[src/rtl/video_source_sequencer.sv]
// Frame-aligned switch between NUM_SRC pixel sources sharing one display sink.
// Optional VIDEO_SWITCH_BLANK_EN blanks line 0 of the first frame after a switch.
module video_source_sequencer #(
  parameter int NUM_SRC        = 4,
  parameter int H_WORDS        = 80,
  parameter int V_LINES        = 500,
  parameter int FRAMES_PER_SRC = 8
) (
  input  logic                   Clock,
  input  logic                   Reset,
  input  logic                   VideoReady,
  input  logic [24*NUM_SRC-1:0]  SrcVideo,
  output logic [NUM_SRC-1:0]     SrcReady,
  output logic [NUM_SRC-1:0]     SrcRestart,
  output logic [23:0]            video,
  input  logic [1:0]             SelReq,
  input  logic                   SelReqValid,
  input  logic                   AutoCycle,
  output logic [1:0]             ActiveSrc,
  output logic                   SwitchPending,
  output logic                   FrameDone
);

  localparam int HW   = (H_WORDS > 1) ? $clog2(H_WORDS) : 1;
  localparam int VW   = (V_LINES > 1) ? $clog2(V_LINES) : 1;
  localparam int FW   = $clog2(FRAMES_PER_SRC + 1);
  localparam logic [2:0] NUM_SRC_L  = 3'(NUM_SRC);
  localparam logic [1:0] LAST_SRC   = 2'(NUM_SRC - 1);
  localparam logic [HW-1:0] H_LAST  = HW'(H_WORDS - 1);
  localparam logic [VW-1:0] V_LAST  = VW'(V_LINES - 1);
  localparam logic [FW-1:0] F_LAST  = FW'(FRAMES_PER_SRC - 1);

  typedef enum logic {RUN, PEND} state_t;

  state_t            state, state_nxt;
  logic [HW-1:0]     h_cnt;
  logic [VW-1:0]     v_cnt;
  logic [FW-1:0]     frame_cnt;
  logic [1:0]        pend_sel, pend_nxt, active_nxt, auto_next;
  logic [NUM_SRC-1:0] restart_nxt;
  logic              last_beat, req_ok, auto_due, switch_now;
  logic [23:0]       src_pix;

  assign last_beat     = VideoReady && (h_cnt == H_LAST) && (v_cnt == V_LAST);
  assign req_ok        = SelReqValid && ({1'b0, SelReq} < NUM_SRC_L);
  assign auto_due      = AutoCycle && (frame_cnt == F_LAST);
  assign auto_next     = (ActiveSrc == LAST_SRC) ? 2'd0 : ActiveSrc + 2'd1;
  assign SwitchPending = (state == PEND);

  always_comb begin
    src_pix  = SrcVideo[23:0];
    SrcReady = '0;
    for (int i = 0; i < NUM_SRC; i++) begin
      if (ActiveSrc == 2'(i)) begin
        src_pix     = SrcVideo[24*i +: 24];
        SrcReady[i] = VideoReady;
      end
    end
  end

  // A request strobed on the last beat is latched but never applied at that
  // same boundary; only an already-pending request switches there.
  always_comb begin
    state_nxt  = state;
    pend_nxt   = pend_sel;
    active_nxt = ActiveSrc;
    switch_now = 1'b0;
    case (state)
      RUN: begin
        if (last_beat && auto_due) begin
          active_nxt = auto_next;
          switch_now = 1'b1;
        end
        if (req_ok && (SelReq != ActiveSrc)) begin
          pend_nxt  = SelReq;
          state_nxt = PEND;
        end
      end
      PEND: begin
        if (last_beat) begin
          active_nxt = pend_sel;
          switch_now = 1'b1;
          state_nxt  = RUN;
          if (req_ok && (SelReq != pend_sel)) begin
            pend_nxt  = SelReq;
            state_nxt = PEND;
          end
        end else if (req_ok) begin
          if (SelReq == ActiveSrc) state_nxt = RUN;
          else                     pend_nxt  = SelReq;
        end
      end
      default: state_nxt = RUN;
    endcase
    restart_nxt = '0;
    for (int i = 0; i < NUM_SRC; i++)
      restart_nxt[i] = switch_now && (active_nxt == 2'(i));
  end

  always_ff @(posedge Clock) begin
    if (Reset) begin
      state      <= RUN;
      pend_sel   <= 2'd0;
      ActiveSrc  <= 2'd0;
      SrcRestart <= '0;
      FrameDone  <= 1'b0;
    end else begin
      state      <= state_nxt;
      pend_sel   <= pend_nxt;
      ActiveSrc  <= active_nxt;
      SrcRestart <= restart_nxt;
      FrameDone  <= last_beat;
    end
  end

  always_ff @(posedge Clock) begin
    if (Reset) begin
      h_cnt <= '0;
      v_cnt <= '0;
    end else if (VideoReady) begin
      if (h_cnt == H_LAST) begin
        h_cnt <= '0;
        v_cnt <= (v_cnt == V_LAST) ? '0 : v_cnt + 1'b1;
      end else begin
        h_cnt <= h_cnt + 1'b1;
      end
    end
  end

  always_ff @(posedge Clock) begin
    if (Reset || !AutoCycle || switch_now) frame_cnt <= '0;
    else if (last_beat)                    frame_cnt <= frame_cnt + 1'b1;
  end

`ifdef VIDEO_SWITCH_BLANK_EN
  // Set on a switch (counters are at origin then); cleared once line 0 is done.
  logic blank_r;
  always_ff @(posedge Clock) begin
    if (Reset)              blank_r <= 1'b0;
    else if (switch_now)    blank_r <= 1'b1;
    else if (v_cnt != '0)   blank_r <= 1'b0;
  end
  assign video = (blank_r && (v_cnt == '0)) ? 24'h000000 : src_pix;
`else
  assign video = src_pix;
`endif

endmodule

[config.mk]
export PLATFORM = asap7
export DESIGN_NAME = video_source_sequencer
export DESIGN_NICKNAME = d
export VERILOG_FILES = /design/src/rtl/video_source_sequencer.sv
export SDC_FILE = /design/constraint.sdc
export NUM_CORES = 1
export LEC_CHECK = 0
export BUFFER_PORTS_ARGS = -buffer_cell BUFx2_ASAP7_75t_R
export CORE_ASPECT_RATIO = 0.9
export CORE_MARGIN = 1
export CORE_UTILIZATION = 35
export CORNER = BC
export CTS_BUF_LIST = BUFx4_ASAP7_75t_R BUFx8_ASAP7_75t_R
export DETAILED_ROUTE_END_ITERATION = 16
export PLACE_DENSITY = 0.6
export SYNTH_ARGS = -nofsm -noshare
export SYNTH_HDL_FRONTEND = slang
export SYNTH_SLANG_ARGS = --single-unit
[constraint.sdc]
# times in ps, capacitances in fF
create_clock -name Clock -period 240 [get_ports Clock]
set_input_delay 24 -clock Clock [delete_from_list [all_inputs] [get_ports Clock]]
set_output_delay 24 -clock Clock [all_outputs]
set_load 2 [all_outputs]
* Word level (Yosys, flattened, before mapping)
Cells that the tools add are included.
Storage, ports and cells: register bits 30, bits of input ports 103, output and inout bits 36, word-level logic and storage cells 74
Cells by class: add/subtract/negate cells 4, eq/ne operators 16, muxes and demuxes 28, bitwise operators 1, reductions and logical operators 17
Operators by type and width (number):
- $mux W24 | 3
- $mux W2 | 8
- $mux W1 | 11
- $logic_and A1 B1 Y1 | 10
- $add A9 B1 Y9 const B | 1
- $eq A9 B9 Y1 const B | 1
- $mux W9 | 1
- $eq A2 B2 Y1 const B | 4
- $pmux W2 S2 | 2
- $add A7 B1 Y7 const B | 1
- $eq A7 B7 Y1 const B | 1
- $mux W7 | 1
- $ne A3 B2 Y1 const B | 2
- $add A4 B1 Y4 const B | 1
- $eq A2 B1 Y1 const B | 2
- $eq A4 B3 Y1 const B | 1
- $logic_not A2 Y1 | 2
- $ne A2 B2 Y1 | 2
- $pmux W1 S2 | 2
- $reduce_and A4 Y1 | 1
- $ne A3 B3 Y1 const B | 1
- $add A2 B1 Y2 const B | 1
- $eq A2 B2 Y1 | 1
- $logic_or A1 B1 Y1 | 2
- 4 further kinds | 4

* Depth between registers and ports, before layout
Gate-level depths: netlist of the first run.
depth in word-level cells 8, mapped depth 6, mapped depth without buffers 5

* Least setup slack after synthesis of the first run
Ideal clock, no wire load.
kind flip-flop to flip-flop, start point register h_cnt[4], end point register v_cnt[5], library setup time 15.0 ps, arrival time 191.3 ps, slack 33.7 ps, cell stages (with the launch flop) 6, buffers on the path 0, period minus slack after synthesis 206.3 ps, cells stage by stage DFFHQNx1 -> INVx1 -> OR4x2 -> OR4x1 -> XOR2x2 -> AND2x2
Between the ends: cells in the longest elaborated chain, start to end 2
RTL lines:
- from (decl) | RTL line 36 | logic [HW-1:0] h_cnt;
- from (signal assigned) | RTL line 125 | h_cnt <= h_cnt + 1'b1;
- $eq A7 B7 Y1 | RTL line 121 | if (h_cnt == H_LAST) begin
- $reduce_and A2 Y1 (no line)
- to (signal assigned) | RTL line 123 | v_cnt <= (v_cnt == V_LAST) ? '0 : v_cnt + 1'b1;
- to (decl) | RTL line 37 | logic [VW-1:0] v_cnt;
No other way between the ends. A chain may end at the register's enable or synchronous reset.

* Final worst setup path of the first run
start point register ActiveSrc[0], end point output port video[19]
Between the ends: cells in the longest elaborated chain, start to end 4, elaborated cells on any way between the ends 6
RTL lines:
- from (decl) | RTL line 19 | output logic [1:0] ActiveSrc,
- from (signal assigned) | RTL line 110 | ActiveSrc <= active_nxt;
- $eq A2 B1 Y1 | RTL line 54 | if (ActiveSrc == 2'(i)) begin
- $mux W24 (2 in series) | RTL line 54
- $mux W24 (*) | RTL line 54
- to (decl) | RTL line 15 | output logic [23:0] video,
Mark *: on every way between the ends. The rest lies on a longest branch, timed or not.

==> out/qor.yml, run 1 <==
status:
  status: "finished, final reports clean"
sta:
  tns_ps: 0
  timing.final.setup_violations: 0
  slew_headroom_pct: 76.2
  final_max_slew_viol_count: 0
  final_hold_violation_count: 0
  setup_slack_ps: 13.4
  clock_skew_ps: 3.14
  fmaxAchievable_mhz: 4410
  final.hold.worst_slack_ps: 6.28
  max_slew.worst_pin.slew_ps: 76.3
  min_period_over_period_pct: 94.4
  rsz0062_at_grt: "no"
  min_period_ps: 227
pwr:
  vdd.ir_drop.worst_v: 0.00410
  p_per_area_nw_per_um2: 9310
  total_leakage_power_nw: 34.9
  total_power_w: 0.000470
critical_path:
  timing.critical_path.slowest_stage_cell: "DFFHQNx1"
  critical_path_max_stage_delay_ps: 45
  category_of_the_worst_setup_path_launch_point: "flip-flop"
  critical_path.cell_chain: "INVx1, BUFx3, AO21x1, OR2x2, OA21x2, BUFx2"
  peak_fanout_along_the_critical_path: 28
  worstSetupPathType: "reg2out"
  arrival_ps: 203
  critical_path_sink_type: "output port"
  worstPathRequired_ps: 216
final_layout:
  area_growth_syn_to_layout_pct: 33.4
  finalInstanceArea_um2: 50.5
  multiInputGateArea_um2: 26.5
  final-seq-area_um2: 8.75
  num-nets-final: 583
  antenna_cells: 0
  layout-drive-gt1-share_pct: 63.0
  final.fill_count: 580
die:
  pin_count: 139
  die_width_um: 13.0
  die_area_um2: 154
  rows: 36
  core_area_um2: 106
  initial_utilization_pct: 35.7
  die-height_um: 11.9
logic_synthesis:
  synthCells: 342
  postSynthNetCount: 445
  yosysWarningCount: 1
  ys_seq_elements: 30
  syn-cell-area_um2: 37.9
  syn_area_per_cell_um2: 0.111
  synth.yosys.seq_area_share_pct: 23.1
  synth_cell_types: 31
route:
  drcViolationCount: 0
  drtAntennaViolNets: 0
  wire_per_inst_um: 1.82
  routed_wirelength_mm: 1.01
  drt-pass1-iter-count: 3
  drt_first_iter_violations: 49
  detail_route.vias_per_cell: 6.28
  via_count: 3474
global_routing:
  largest_net_degree_at_the_start_of_global_routing: 50
  grt_first_pass_wirelength_mm: 1.57
  via_count_of_the_first_global_routing_pass: 3290
  grt.overflow.total: 0
  grt_use_total_pct: 7.71
clock_network:
  tritoncts_clock_tree: "built"
  cts.hold.buffers_added: 1
  clock_latency_ps: 41
  ctsRootBufferMaster: "BUFx4"
  cts.clk_slew.worst_paths_ps: 15
  postCtsResizedCells: 0
  num_cts_buffers: 5
  cts_sinks: 30
  cts_setup_buffers: 0
  htreeDepth: 2
  clk_path_buf_depth: 2
place:
  place_area_um2: 49.6
  place.gp.congestion: 0.525
  io_buffers: 138
  dp_hpwl_um: 802
  place_worst_setup_slack_ps: 28.6
hold_path:
  hold_class: "in2reg"
flow_run:
  maxCapViolations: 0
[cell usage after synthesis (all sizes together)]
cell | instances | area [um2]
DFFHQN | 30 | 8.75
INV | 21 | 0.919
OR5 | 2 | 0.233
AO21 | 51 | 4.46
BUF | 22 | 1.69
NOR2 | 8 | 0.700
XOR2 | 8 | 1.28
OA22 | 1 | 0.146
XNOR2 | 4 | 0.642
AND5 | 3 | 0.350
NOR3 | 1 | 0.160
AND2 | 60 | 5.25
OR2 | 25 | 2.19
OA211 | 3 | 0.350
AOI21 | 2 | 0.233
NAND3 | 1 | 0.292
AND4 | 6 | 0.642
OA21 | 32 | 3.27
NAND2 | 7 | 0.612
OAI22 | 2 | 0.292
OR3 | 11 | 0.977
AO31 | 1 | 0.233
AOI211 | 2 | 0.350
AND3 | 21 | 1.84
OAI21 | 7 | 0.816
OR4 | 11 | 1.18
[power breakdown]
part | internal (W) | leakage [nW] | total, W | switching, W
sequential | 0.000192 | 4.93 | 0.000197 | 0.00000488
combinational | 0.0000861 | 29.4 | 0.000131 | 0.0000445
clock | 0.0000723 | 0.631 | 0.000143 | 0.0000705
[cell type report]
class,count,share of cell area [%]
inverter,21,1.82
clock buffer,6,1.36
multi-input combinational,269,52.5
timing repair buffer,153,22.6
clock inverter,2,0.289
sequential,30,17.3
tap,72,4.16
[kinds of logic after synthesis]
logic type | synth area share [%]
DFF | 23.1
AOI/OAI and AO/OA | 26.8
buffers and inverters | 6.90
xor gates and xnor gates | 5.08
and+or+nand+nor | 38.1
[sequential cells by signal (all words and copies together) (netlist names)]
register,count
ActiveSrc,2
SrcRestart,4
h_cnt,7
pend_sel,2
frame_cnt,4
SwitchPending,1
v_cnt,9
FrameDone,1
[per-layer routing]
layer / track usage [%] / vias to the layer above / routed length [um]
M5: 2.43 / 0 / 82
M7: 0 / - / 0
M4: 3.26 / 81 / 110
M3: 13.8 / 207 / 406
M2: 18.4 / 1736 / 406
M6: 0 / 0 / 0
M1: - / 1450 / -
[layout by cell type, fill, tap and decap left out]
master and count:
BUFx2 139, AND2x2 60, AO21x1 51, OA21x2 32, DFFHQNx1 30, OR2x2 25, INVx1 21, AND3x1 21
BUFx3 13, OR3x1 10, NOR2x1 8, XOR2x2 8, OAI21x1 7, NAND2x1 7, OR4x1 7, BUFx4 5
AND4x1 4, XNOR2x2 4, OR4x2 4, OA211x2 3, AND5x1 3, OR5x1 2, OAI22x1 2, AOI21x1 2
AND4x2 2, AOI211x1 2, OR3x2 1, NOR3x1 1, OA22x2 1, AO31x2 1, NAND3x2 1, BUFx8 1
INVx2 1, INVx4 1, BUFx6f 1
[path summary, 6_finish.rpt]
check	startpoint	to	slack (ps)	cells after the start
setup / recovery	ActiveSrc[0]	video[19]	13	6
hold / removal	SelReqValid	SwitchPending	6	3
setup reg to reg	h_cnt[5]	v_cnt[5]	41	5
hold reg to reg	frame_cnt[3]	frame_cnt[3]	45	2
[stage by stage]
| stage | instances | util (%) |
|---|---|---|
| 6_report | 553 | 47.6 |
| 5_1_grt | 553 | 47.6 |
| 4_1_cts | 553 | 47.6 |
| 3_5_place_dp | 544 | 46.8 |
| 3_3_place_gp | 544 | 46.8 |
| 2_1_floorplan | 342 | - |
[critical path, delay by kind of cell (launching register included)]
kind	cells	cell delay (ps)
AO/OA/AOI/OAI	2	35
buffers and inverters	3	62
flip-flops	1	45
AND/OR/NAND/NOR	1	16
No activity file was read; power rests on OpenSTA's default activity.
==> run 2: changes to the inputs <==
CTS_BUF_LIST = default   (was BUFx4_ASAP7_75t_R BUFx8_ASAP7_75t_R)
SLEW_MARGIN = 20   (was default)
==> out/qor.yml, run 2 (synthesis gave the netlist of run 1 again) <==
sta:
  min_period_ps: 227
  timing.final.setup_violations: 0
  clock_skew_ps: 3.15
  max_slew.worst_pin.slew_ps: 75.4
  slew_headroom_pct: 76.4
  rsz0062_at_grt: "no"
  min_period_over_period_pct: 94.5
  final_hold_violation_count: 0
  tns_ps: 0
  fmaxAchievable_mhz: 4410
  final_max_slew_viol_count: 0
critical_path:
  category_of_the_worst_setup_path_launch_point: "flip-flop"
  rr_startpoint: "h_cnt[3]"
  arrival_ps: 203
  critical_path_max_stage_delay_ps: 45
  critical_path.cell_chain: "INVx1, BUFx3, AO21x1, OR2x2, OA21x2, BUFx2"
  worstSetupPathType: "reg2out"
  timing.critical_path.slowest_stage_cell: "DFFHQNx1"
  setup.worst_path.end: "video[19]"
  worstPathRequired_ps: 216
  peak_fanout_along_the_critical_path: 28
  critical_path_sink_type: "output port"
  rr_worst_depth: 5
  crit_start: "ActiveSrc[0]"
  ff2ff_setup_slack_ps: 40
  capture_point_of_the_worst_reg_to_reg_path: "SrcRestart[3]"
die:
  pin_count: 139
  core_area_um2: 106
  die-height_um: 11.9
  die_width_um: 13.0
  die_area_um2: 154
  rows: 36
  initial_utilization_pct: 35.7
route:
  drtAntennaViolNets: 0
  wire_per_inst_um: 1.82
  drt_first_iter_violations: 51
  drcViolationCount: 0
  routed_wirelength_mm: 1.01
  via_count: 3489
  drt-pass1-iter-count: 3
  detail_route.vias_per_cell: 6.31
hold_path:
  hold_class: "in2reg"
  holdPathStages: 3
clock_network:
  htreeDepth: 2
  cts_sinks: 30
  clock_latency_ps: 41
  cts.clk_slew.worst_paths_ps: 15
  ctsRootBufferMaster: "BUFx4"
  clk_path_buf_depth: 2
  tritoncts_clock_tree: "built"
  postCtsResizedCells: 0
  num_cts_buffers: 5
  cts_setup_buffers: 0
global_routing:
  largest_net_degree_at_the_start_of_global_routing: 50
  grt.overflow.total: 0
  grt_use_total_pct: 7.74
  via_count_of_the_first_global_routing_pass: 3308
  grt_first_pass_wirelength_mm: 1.57
final_layout:
  layout_commonest_cell: "BUFx2"
  antenna_cells: 0
  max_flop_register: "v_cnt"
  area_growth_syn_to_layout_pct: 34.7
  number_of_flip_flops_in_the_largest_register: 9
  top_flop_regs: "v_cnt x9, h_cnt x7"
  finalInstanceArea_um2: 51.0
  final_cell_mix: "BUFx2 (139), AND2x2 (60), AO21x1 (51), OA21x2 (32), DFFHQNx1 (30)"
  layout-drive-gt1-share_pct: 63.0
  num-nets-final: 583
place:
  dp_hpwl_um: 802
  io_buffers: 138
  place_area_um2: 49.6
  place.gp.congestion: 0.525
status:
  status: "finished, final reports clean"
pwr:
  total_leakage_power_nw: 35.4
  vdd.ir_drop.worst_v: 0.00451
  p_per_area_nw_per_um2: 10600
flow_run:
  maxCapViolations: 0
[run 2: changes by cell type in the layout (fill, tap and decap cells not counted)]
cell	previous run	this run
INVx4	1	0
BUFx4f	0	1
BUFx8	1	0
BUFx24	0	1
INVx2	1	0
BUFx12	0	1
[run 2: what timing repair did]
action,in CTS,in global routing
endpoints found under the hold margin,4,0
endpoints found under the setup margin,0,0
hold buffers,1,0
[run 2: power breakdown]
group / internal (W) / switching (W)
registers: 0.000192 / 0.00000487
clock network: 0.000143 / 0.0000701
logic: 0.0000861 / 0.0000445
[run 2: worst max-delay path, delay by kind of cell (launching register included)]
| kind | cells | cell delay (ps) |
|---|---|---|
| simple gates | 1 | 16 |
| compound gates | 2 | 35 |
| buf+inv | 3 | 61 |
| flops | 1 | 45 |
[run 2: stage by stage]
stage / cells / util (%) / total power (W) / setup slack, ps / hold slack, ps
floorplan: 342 / - / 0.000277 / 33.7 / 30.1
global placement: 544 / 46.8 / 0.000333 / 30.1 / 39.6
detailed placement: 544 / 46.8 / 0.000334 / 28.6 / 39.8
CTS: 553 / 48.1 / 0.000544 / 12.6 / 5.14
global route: 553 / 48.1 / 0.000556 / 3.68 / 4.92
finish: 553 / 48.1 / 0.000541 / 13.3 / 5.88
[run 2: routing by layer]
metal | up-vias | global-route usage, % | wire length (um)
M5 | 0 | 2.59 | 84
M1 | 1450 | - | -
M4 | 86 | 3.26 | 111
M3 | 206 | 13.8 | 406
M7 | - | 0 | 0
M2 | 1747 | 18.4 | 403
M6 | 0 | 0 | 0
[run 2: final cells by class]
type / instances / area (um2)
multi-input combinational: 269 / 26.5
clock buffer: 8 / 1.30
tap: 72 / 2.10
timing repair buffer: 153 / 11.4
sequential: 30 / 8.75
fill: 586 / 55.1
inverter: 21 / 0.919
[run 2: worst min-delay path by stage]
| stage | from | endpoint | slack, ps |
|---|---|---|---|
| final | SelReqValid | SwitchPending | 6 |
| after CTS | SelReqValid | SwitchPending | 5 |
| after floorplan | SelReqValid | SwitchPending | 30 |
| after detailed placement | Reset | SwitchPending | 40 |
| after global routing | SelReqValid | SwitchPending | 5 |
| after global placement | Reset | SwitchPending | 40 |
